$ cat src/rtl/bcd_counter_n_if.sv
// bcd_counter_n_if: control inputs and count outputs of one bcd_counter_n stage.
// Master drives enable/direction/load; slave is the counter itself.
interface bcd_counter_n_if #(
    parameter int DIGITS = 2
);
    logic                  iEn;
    logic                  iUp;
    logic                  iLoad;
    logic [4*DIGITS-1:0]   iLoadValue;
    logic [4*DIGITS-1:0]   oCount;
    logic                  oTc;
    logic                  oWrap;
    logic                  oLoadErr;

    modport master (
        output iEn, iUp, iLoad, iLoadValue,
        input  oCount, oTc, oWrap, oLoadErr
    );

    modport slave (
        input  iEn, iUp, iLoad, iLoadValue,
        output oCount, oTc, oWrap, oLoadErr
    );
endinterface

$ cat src/rtl/bcd_counter_n.sv
// bcd_counter_n: N-digit BCD up/down counter with checked parallel load and cascade terminal count.
// Latency: oCount/oWrap/oLoadErr one cycle after the sampling edge; oTc is combinational.
// Backpressure: none, one step per enabled cycle. BCD_SATURATE_EN selects saturation instead of wrap.
module bcd_counter_n #(
    parameter int                  DIGITS    = 2,
    parameter logic [4*DIGITS-1:0] RST_VALUE = '0
) (
    input  logic           iClk,
    input  logic           iRst,
    bcd_counter_n_if.slave bus
);
    logic [4*DIGITS-1:0] count;
    logic [4*DIGITS-1:0] stepped;
    logic                wrap;
    logic                load_err;
    logic                all_nine;
    logic                all_zero;
    logic                load_ok;
    logic                boundary;
    logic                chain;
    logic [3:0]          digit;

    always_comb begin
        all_nine = 1'b1;
        all_zero = 1'b1;
        load_ok  = 1'b1;
        for (int k = 0; k < DIGITS; k++) begin
            all_nine = all_nine & (count[4*k +: 4] == 4'd9);
            all_zero = all_zero & (count[4*k +: 4] == 4'd0);
            load_ok  = load_ok & (bus.iLoadValue[4*k +: 4] <= 4'd9);
        end
    end

    // Carry/borrow ripples digit by digit; each digit is modulo 10, never binary.
    always_comb begin
        chain   = 1'b1;
        digit   = 4'd0;
        stepped = count;
        for (int k = 0; k < DIGITS; k++) begin
            digit = count[4*k +: 4];
            if (chain) begin
                if (bus.iUp) begin
                    if (digit == 4'd9) begin
                        stepped[4*k +: 4] = 4'd0;
                    end else begin
                        stepped[4*k +: 4] = digit + 4'd1;
                        chain = 1'b0;
                    end
                end else begin
                    if (digit == 4'd0) begin
                        stepped[4*k +: 4] = 4'd9;
                    end else begin
                        stepped[4*k +: 4] = digit - 4'd1;
                        chain = 1'b0;
                    end
                end
            end
        end
    end

    assign boundary = bus.iUp ? all_nine : all_zero;

    always_ff @(posedge iClk) begin
        if (iRst) begin
            count    <= RST_VALUE;
            wrap     <= 1'b0;
            load_err <= 1'b0;
        end else begin
            wrap     <= 1'b0;
            load_err <= 1'b0;
            if (bus.iLoad) begin
                if (load_ok) begin
                    count <= bus.iLoadValue;
                end else begin
                    load_err <= 1'b1;
                end
            end else if (bus.iEn) begin
                if (boundary) begin
                    wrap <= 1'b1;
                end
`ifdef BCD_SATURATE_EN
                if (!boundary) begin
                    count <= stepped;
                end
`else
                count <= stepped;
`endif
            end
        end
    end

    assign bus.oCount   = count;
    assign bus.oTc      = bus.iEn & boundary;
    assign bus.oWrap    = wrap;
    assign bus.oLoadErr = load_err;
endmodule

$ cat src/flat_wrapper.sv
// flat-port wrapper written by rule: the top's interface ports become plain ports
module bcd_counter_n_flat 
#(
    parameter int                  DIGITS    = 2,
    parameter logic [4*DIGITS-1:0] RST_VALUE = '0
)
  (iClk, iRst, bus_iEn, bus_iUp, bus_iLoad, bus_iLoadValue, bus_oCount, bus_oTc, bus_oWrap, bus_oLoadErr);
  bcd_counter_n_if #(.DIGITS(DIGITS)) bus_i ();
  input  logic iClk;
  input  logic iRst;
  input wire logic [$bits(bus_i.iEn)-1:0] bus_iEn;
  input wire logic [$bits(bus_i.iUp)-1:0] bus_iUp;
  input wire logic [$bits(bus_i.iLoad)-1:0] bus_iLoad;
  input wire logic [$bits(bus_i.iLoadValue)-1:0] bus_iLoadValue;
  output wire logic [$bits(bus_i.oCount)-1:0] bus_oCount;
  output wire logic [$bits(bus_i.oTc)-1:0] bus_oTc;
  output wire logic [$bits(bus_i.oWrap)-1:0] bus_oWrap;
  output wire logic [$bits(bus_i.oLoadErr)-1:0] bus_oLoadErr;
  assign bus_i.iEn = bus_iEn;
  assign bus_i.iUp = bus_iUp;
  assign bus_i.iLoad = bus_iLoad;
  assign bus_i.iLoadValue = bus_iLoadValue;
  assign bus_oCount = bus_i.oCount;
  assign bus_oTc = bus_i.oTc;
  assign bus_oWrap = bus_i.oWrap;
  assign bus_oLoadErr = bus_i.oLoadErr;
  bcd_counter_n #(.DIGITS(DIGITS), .RST_VALUE(RST_VALUE)) u_core (.iClk(iClk), .iRst(iRst), .bus(bus_i));
endmodule
$ cat config.mk
export PLATFORM = asap7
export DESIGN_NAME = bcd_counter_n_flat
export DESIGN_NICKNAME = d
export VERILOG_FILES = /design/src/rtl/bcd_counter_n_if.sv /design/src/rtl/bcd_counter_n.sv /design/src/flat_wrapper.sv
export SDC_FILE = /design/constraint.sdc
export NUM_CORES = 1
export LEC_CHECK = 0
export BUFFER_PORTS_ARGS = -buffer_cell BUFx2_ASAP7_75t_R
export CAP_MARGIN = 40
export CORE_MARGIN = 1.5
export CORE_UTILIZATION = 55
export CORNER = WC
export CTS_CLUSTER_DIAMETER = 50
export DETAILED_ROUTE_END_ITERATION = 8
export PLACE_DENSITY = 0.82
export SLEW_MARGIN = 30
export SYNTH_ARGS = -nofsm -noshare
export SYNTH_HDL_FRONTEND = slang
export SYNTH_SLANG_ARGS = --single-unit
$ cat constraint.sdc
# times in ps, capacitances in fF
create_clock -name iClk -period 710 [get_ports iClk]
set_input_delay 71 -clock iClk [delete_from_list [all_inputs] [get_ports iClk]]
set_output_delay 71 -clock iClk [all_outputs]
set_load 3 [all_outputs]
==> results of run 1 <==
==> routing by layer <==
layer	up-vias	share of wire (%)	GRT usage, %
M7	-	0	0
M4	15	9.3	1.30
M1	445	-	-
M6	0	0	0
M5	0	7.1	2.71
M3	57	46	9.95
M2	553	37	10.8
==> cells in the mapped netlist (3+ instances only) <==
cell type / instances
OA21x2: 7
DFFHQNx1: 10
BUFx6f: 5
NOR2x1: 14
OA211x2: 9
AND2x2: 6
AO21x1: 5
BUFx3: 3
AND4x1: 6
NAND2x1: 4
AOI211x1: 3
AND3x1: 3
INVx1: 11
BUFx2: 3
AO221x1: 3
==> sequential cells by signal (all words and copies together), names as in the netlist <==
register and count:
u_core.bus.oWrap 1, u_core.bus.oLoadErr 1, u_core.bus.oCount 8
==> worst max-delay path, cell delays in order (launching register included) <==
cell,delay [ps]
DFFHQNx1,133
AND2x4,55
AND4x1,51
AO32x1,40
AND4x2,55
BUFx2,39
==> logic make-up after synthesis <==
kind of cell / after synthesis / synth area share [%]
buffers and inverters: 26 / 14.6
XOR/XNOR: 2 / 2.31
flip-flops: 10 / 21.0
AND/OR/NAND/NOR: 43 / 29.5
AO/OA/AOI/OAI: 36 / 32.7
==> area by class of cell <==
| type | count | share of cell area (%) |
|---|---|---|
| clock buffers | 4 | 2.14 |
| inverters | 14 | 4.47 |
| multi-input cells | 81 | 57.3 |
| flip-flops and latches | 10 | 18.6 |
| well taps | 36 | 6.71 |
| repair buffers | 23 | 10.7 |
==> stage by stage <==
step           utilization [%]  hold slack [ps]
2_1_floorplan                -             64.0
5_1_grt                   64.8             38.0
6_report                  64.8             39.5
4_1_cts                   64.8             39.6
3_5_place_dp              63.4              107
3_3_place_gp              63.4              105
==> worst max-delay path by stage <==
| stage | end | start | cells after the start | slack (ps) |
|---|---|---|---|---|
| after detailed placement | bus_oTc | u_core.bus.oCount[2] | 5 | 277 |
| after global routing | bus_oTc | u_core.bus.oCount[2] | 5 | 197 |
| after CTS | bus_oTc | u_core.bus.oCount[2] | 5 | 208 |
| final | bus_oTc | u_core.bus.oCount[2] | 5 | 206 |
| after global placement | bus_oTc | u_core.bus.oCount[2] | 5 | 285 |
| after floorplan | u_core.bus.oCount[5] | u_core.bus.oCount[2] | 6 | 343 |
==> where the power goes <==
| group | leakage (nW) | switching (mW) | internal [mW] |
|---|---|---|---|
| registers | 27.3 | 0.00273 | 0.0147 |
| logic | 146 | 0.00803 | 0.00863 |
| clock network | 4.71 | 0.00450 | 0.00536 |
==> summary.md, run 1 <==
| Metric | Value |
|---|---|
| Outcome | `finished clean` |
| CTS tree | `built` |
| Avg Vias per Cell | `6.37` |
| Pleak | `178 nW` |
| GR Overflow Total | `0` |
| Ys async rst share | `0%` |
| Multi-input gate area | `8.97 um^2` |
| # fillers | `145` |
| Row count | `18` |
| Flop-to-flop setup slack | `296 ps` |
| RR Endpoint | `u_core.bus.oCount[5]` |
| Seq/Total Area, Yosys | `21.0%` |
| CTS sink count | `10` |
| Clk_skew | `5.01 ps` |
| Most common cell after layout, fill and taps aside | `BUFx2` |
| Reg-to-Reg Start | `u_core.bus.oCount[2]` |
| Post-route DRC | `0` |
| Syn Inst Count | `117` |
| Synth Warn # | `1` |
| Post-layout min period | `504 ps` |
| Fin nets | `146` |
| Final Cell Area | `15.6 um^2` |
| GRT Resource Usage Total | `5.09%` |
| Worst Hold End | `u_core.bus.oCount[6]` |
| Unrepaired setup endpoints after global routing | `false` |
| Dpl cell area | `15.3 um^2` |
| Io pins | `24` |
| Final Max Slew Viols | `0` |
| Fmax | `1980 MHz` |
| Relative slew margins | `55.3%` |
| Final ANT Viol Nets | `0` |
| Crit Path Max Fanout | `9` |
| Antenna cells | `0` |
| Vias in the first global route | `1,030` |
| PD cells | `2820 nW/um^2` |
| Overall Power | `44.1 uW` |
| Worst-case clock buffer depth | `2` |
| Wl on M2 | `100 um` |
| Total Wirelength | `268 um` |
| Num CTS Buffers | `3` |
| Crit path required time | `639 ps` |
| Sum Neg Setup Slack | `0 ps` |
| Post-route insts no fill | `168` |
| Unique cell type count in the Yosys netlist | `36` |
| Startpoint types | `flop` |
| M3 wire length | `122 um` |
| Dpl hpwl | `224 um` |
| Port Buf Inserts | `23` |
| Drt first pass iters | `3` |
| Core Footprint | `24.1 um^2` |
| Mean Syn Cell Area | `0.119 um^2` |
| Critical Path End Type | `primary output` |
| Slew @ Worst Pin | `143 ps` |
| # hold bufs at CTS | `0` |
| Main synth FF type | `DFFHQNx1` |
| Proportion of layout cells with a drive suffix above 1 | `47.0%` |
| Detailed-route via count | `1,070` |
| Highest-count cells in the layout ignoring fill and taps | `26 x BUFx2, 14 x NOR2x1, 11 x INVx1` |
| Pre-CTS WS | `277 ps` |
| Die area | `64.4 um^2` |
| Clk root buf | `BUFx2` |
| Initial DRC Count | `42` |
| WL M4 | `25 um` |
| DP Cell Count | `164` |
| Tcrit/Tclk final | `71.0%` |
| Die Y | `8.03 um` |
| VDD IR-drop max | `1.37 mV` |
| First-pass GRT wire length | `445 um` |
| Worst reg2reg path depth | `5` |
| Clock H-tree levels | `1` |
| Post-cts sizing count | `0` |
| Avg WL per Cell | `1.60 um` |
| Clock transition at path regs | `32 ps` |
| Final Setup Violations | `0` |
| HP Class | `primary input to flop` |
| Hold Path Depth | `2` |
| Maxcap violations | `0` |
| Leading area contributor after synthesis | `DFFHQNx1` |
| Register area | `2.92 um^2` |
| Setup bufs post-CTS | `0` |
| Die Wd | `8.03 um` |
| Initial core utilization | `57.6%` |
| Setup CP Type | `flop to primary output` |
| Yosys reg bits | `10` |
| CP arrival | `433 ps` |
| Pin count of the biggest net entering global routing | `18` |
| Largest cells by area after synthesis | `DFFHQNx1 21%, NOR2x1 8.8%, OA211x2 7.5%` |
| Post-synth net total | `130` |
| Hold path start | `iRst` |
| Cell Area, Synth | `13.9 um^2` |
| Gpl congestion | `0.509` |
| Fin. Hold Viols | `0` |
| Worst-skew pair later-pin latency | `58 ps` |
| Layout area overhead | `12.5%` |
| Synth top area share | `21.0%` |
| Worst Slack Setup Final | `206 ps` |
(Power assumes the default switching activity.)
==> run 2: changes to the inputs <==
--- a/config.mk
+++ b/config.mk
@@ -8,11 +8,11 @@
 export BUFFER_PORTS_ARGS = -buffer_cell BUFx2_ASAP7_75t_R
 export CAP_MARGIN = 40
 export CORE_MARGIN = 1.5
-export CORE_UTILIZATION = 55
+export CORE_UTILIZATION = 54
 export CORNER = WC
 export CTS_CLUSTER_DIAMETER = 50
 export DETAILED_ROUTE_END_ITERATION = 8
-export PLACE_DENSITY = 0.82
+export PLACE_DENSITY = 0.81
 export SLEW_MARGIN = 30
 export SYNTH_ARGS = -nofsm -noshare
 export SYNTH_HDL_FRONTEND = slang
==> constraint.sdc (replaced) <==
# times in ps, capacitances in fF
create_clock -name iClk -period 470 [get_ports iClk]
set_input_delay 47 -clock iClk [delete_from_list [all_inputs] [get_ports iClk]]
set_output_delay 47 -clock iClk [all_outputs]
set_load 3 [all_outputs]
==> summary.md, run 2 (synthesized netlist as in run 1, its figures left out) <==
| Metric | Value |
|---|---|
| Outcome | `finished clean` |
| Gpl congestion | `0.472 (-7.2%)` |
| # hold bufs at CTS | `0 (unchanged)` |
| Final Max Slew Viols | `0 (unchanged)` |
| Highest-count cells in the layout ignoring fill and taps | `29 x BUFx2, 14 x NOR2x1, 11 x INVx1` |
| Wl on M2 | `107 um (+7.0%)` |
| CTS sink count | `10 (unchanged)` |
| Layout Utilization | `64.5% (-0.28 points)` |
| Slew @ Worst Pin | `144 ps (+0.814 ps)` |
| Unrepaired setup endpoints after global routing | `false` |
| Avg Vias per Cell | `6.84 (+7.3%)` |
| CTS tree | `built` |
| Core Footprint | `24.4 um^2 (+1.1%)` |
| PD cells | `4100 nW/um^2 (+45%)` |
| Overall Power | `64.5 uW (+46%)` |
| Startpoint types | `flop` |
| Setup CP Type | `flop to primary output` |
| Initial DRC Count | `3 (-93%)` |
| GRT Resource Usage Total | `5.56% (+0.47 points)` |
| Io pins | `24 (unchanged)` |
| Final Cell Area | `15.7 um^2 (+0.65%)` |
| Clk root buf | `BUFx2` |
| Final ANT Viol Nets | `0 (unchanged)` |
| Layout area overhead | `13.2%` |
| Clock H-tree levels | `1 (unchanged)` |
| WL M4 | `37 um (+48%)` |
| Fin. Hold Viols | `0 (unchanged)` |
| Pleak | `179 nW (+0.73%)` |
| Avg WL per Cell | `1.75 um (+9.9%)` |
| Post-cts sizing count | `0 (unchanged)` |
| Post-route DRC | `0 (unchanged)` |
| Detailed-route via count | `1,162 (+8.6%)` |
| Tcrit/Tclk final | `95.9%` |
| Dpl hpwl | `237 um (+5.6%)` |
| VDD IR-drop max | `1.89 mV (+38%)` |
| M3 wire length | `134 um (+9.8%)` |
| Port Buf Inserts | `23 (unchanged)` |
| Die Y | `8.08 um (+0.59%)` |
| Vias in the first global route | `1,066 (+3.5%)` |
| Post-layout min period | `451 ps` |
| Maxcap violations | `0 (unchanged)` |
| Num CTS Buffers | `3 (unchanged)` |
| Most common cell after layout, fill and taps aside | `BUFx2` |
| Drt first pass iters | `2 (-1)` |
| First-pass GRT wire length | `483 um (+8.5%)` |
| Crit Path Max Fanout | `7 (-2)` |
| Pin count of the biggest net entering global routing | `12 (-6)` |
| Total Wirelength | `298 um (+11%)` |
| Worst-case clock buffer depth | `2 (unchanged)` |
| Sum Neg Setup Slack | `0 ps (unchanged)` |
| Relative slew margins | `55.0% (-0.25 points)` |
| Antenna cells | `0 (unchanged)` |
| HP Class | `primary input to flop` |
| Fmax | `2220 MHz` |
| Clock transition at path regs | `32 ps (about the same)` |
| Crit path required time | `423 ps (-216 ps)` |
| Max reg flops | `8 (unchanged)` |
| Die area | `65.2 um^2 (+1.2%)` |
| Proportion of layout cells with a drive suffix above 1 | `47.8% (+0.79 points)` |
| Final Setup Violations | `0 (unchanged)` |
| Clk_skew | `4.18 ps (-0.832 ps)` |
| Dpl cell area | `15.5 um^2 (+1.4%)` |
| Critical Path End Type | `primary output` |
| Row count | `18 (unchanged)` |
| Initial core utilization | `57.0% (-0.62 points)` |
| Worst-skew pair later-pin latency | `59 ps (about the same)` |
| Fin nets | `149 (+2.1%)` |
| GR Overflow Total | `0 (unchanged)` |
| Die Wd | `8.08 um (+0.59%)` |
| CP arrival | `404 ps (-29 ps)` |
| Setup bufs post-CTS | `0 (unchanged)` |
-- run 2: worst paths after layout --
check,startpoint,endpoint,slack [ps],cells past startpoint
min reg2reg,u_core.bus.oCount[3],u_core.bus.oCount[3],137,1
min,iRst,u_core.bus.oCount[6],17,2
max,u_core.bus.oCount[3],bus_oTc,19,5
max reg2reg,u_core.bus.oCount[4],u_core.bus.oCount[5],76,5
-- run 2: critical path: stages, from the launching register on --
cell	delay (ps)
DFFHQNx1	122
INVx3	35
AND4x1	53
AO32x1	41
AND4x2	55
BUFx2	39
-- run 2: layout make-up --
| class | instances | area [um^2] |
|---|---|---|
| inverters | 14 | 0.700 |
| flip-flops and latches | 10 | 2.92 |
| fillers | 133 | 8.66 |
| multi-input cells | 81 | 8.97 |
| well taps | 36 | 1.05 |
| repair buffers | 26 | 1.90 |
| clock buffers | 3 | 0.219 |
-- run 2: metrics by stage --
| stage | std cells | hold WS [ps] | setup slack, ps |
|---|---|---|---|
| global route | 170 | 14.9 | 6.71 |
| floorplan | 117 | 40.0 | 103 |
| finish | 170 | 17.0 | 19.2 |
| CTS | 170 | 16.0 | 22.5 |
| detailed placement | 167 | 82.6 | 78.0 |
| global placement | 167 | 83.0 | 87.3 |
-- run 2: layer usage --
layer | up-vias | global-route usage, % | share of wire [%]
M1 | 450 | - | -
M2 | 605 | 12.2 | 36
M3 | 91 | 10.5 | 45
M4 | 16 | 1.49 | 12
M5 | 0 | 3.02 | 5.7
M6 | 0 | 0 | 0
M7 | - | 0 | 0
-- run 2: power breakdown --
group	switching, mW	internal, mW	leakage, nW
combinational	0.0135	0.0134	149
sequential	0.00318	0.0222	27.3
clock	0.00697	0.00512	2.83
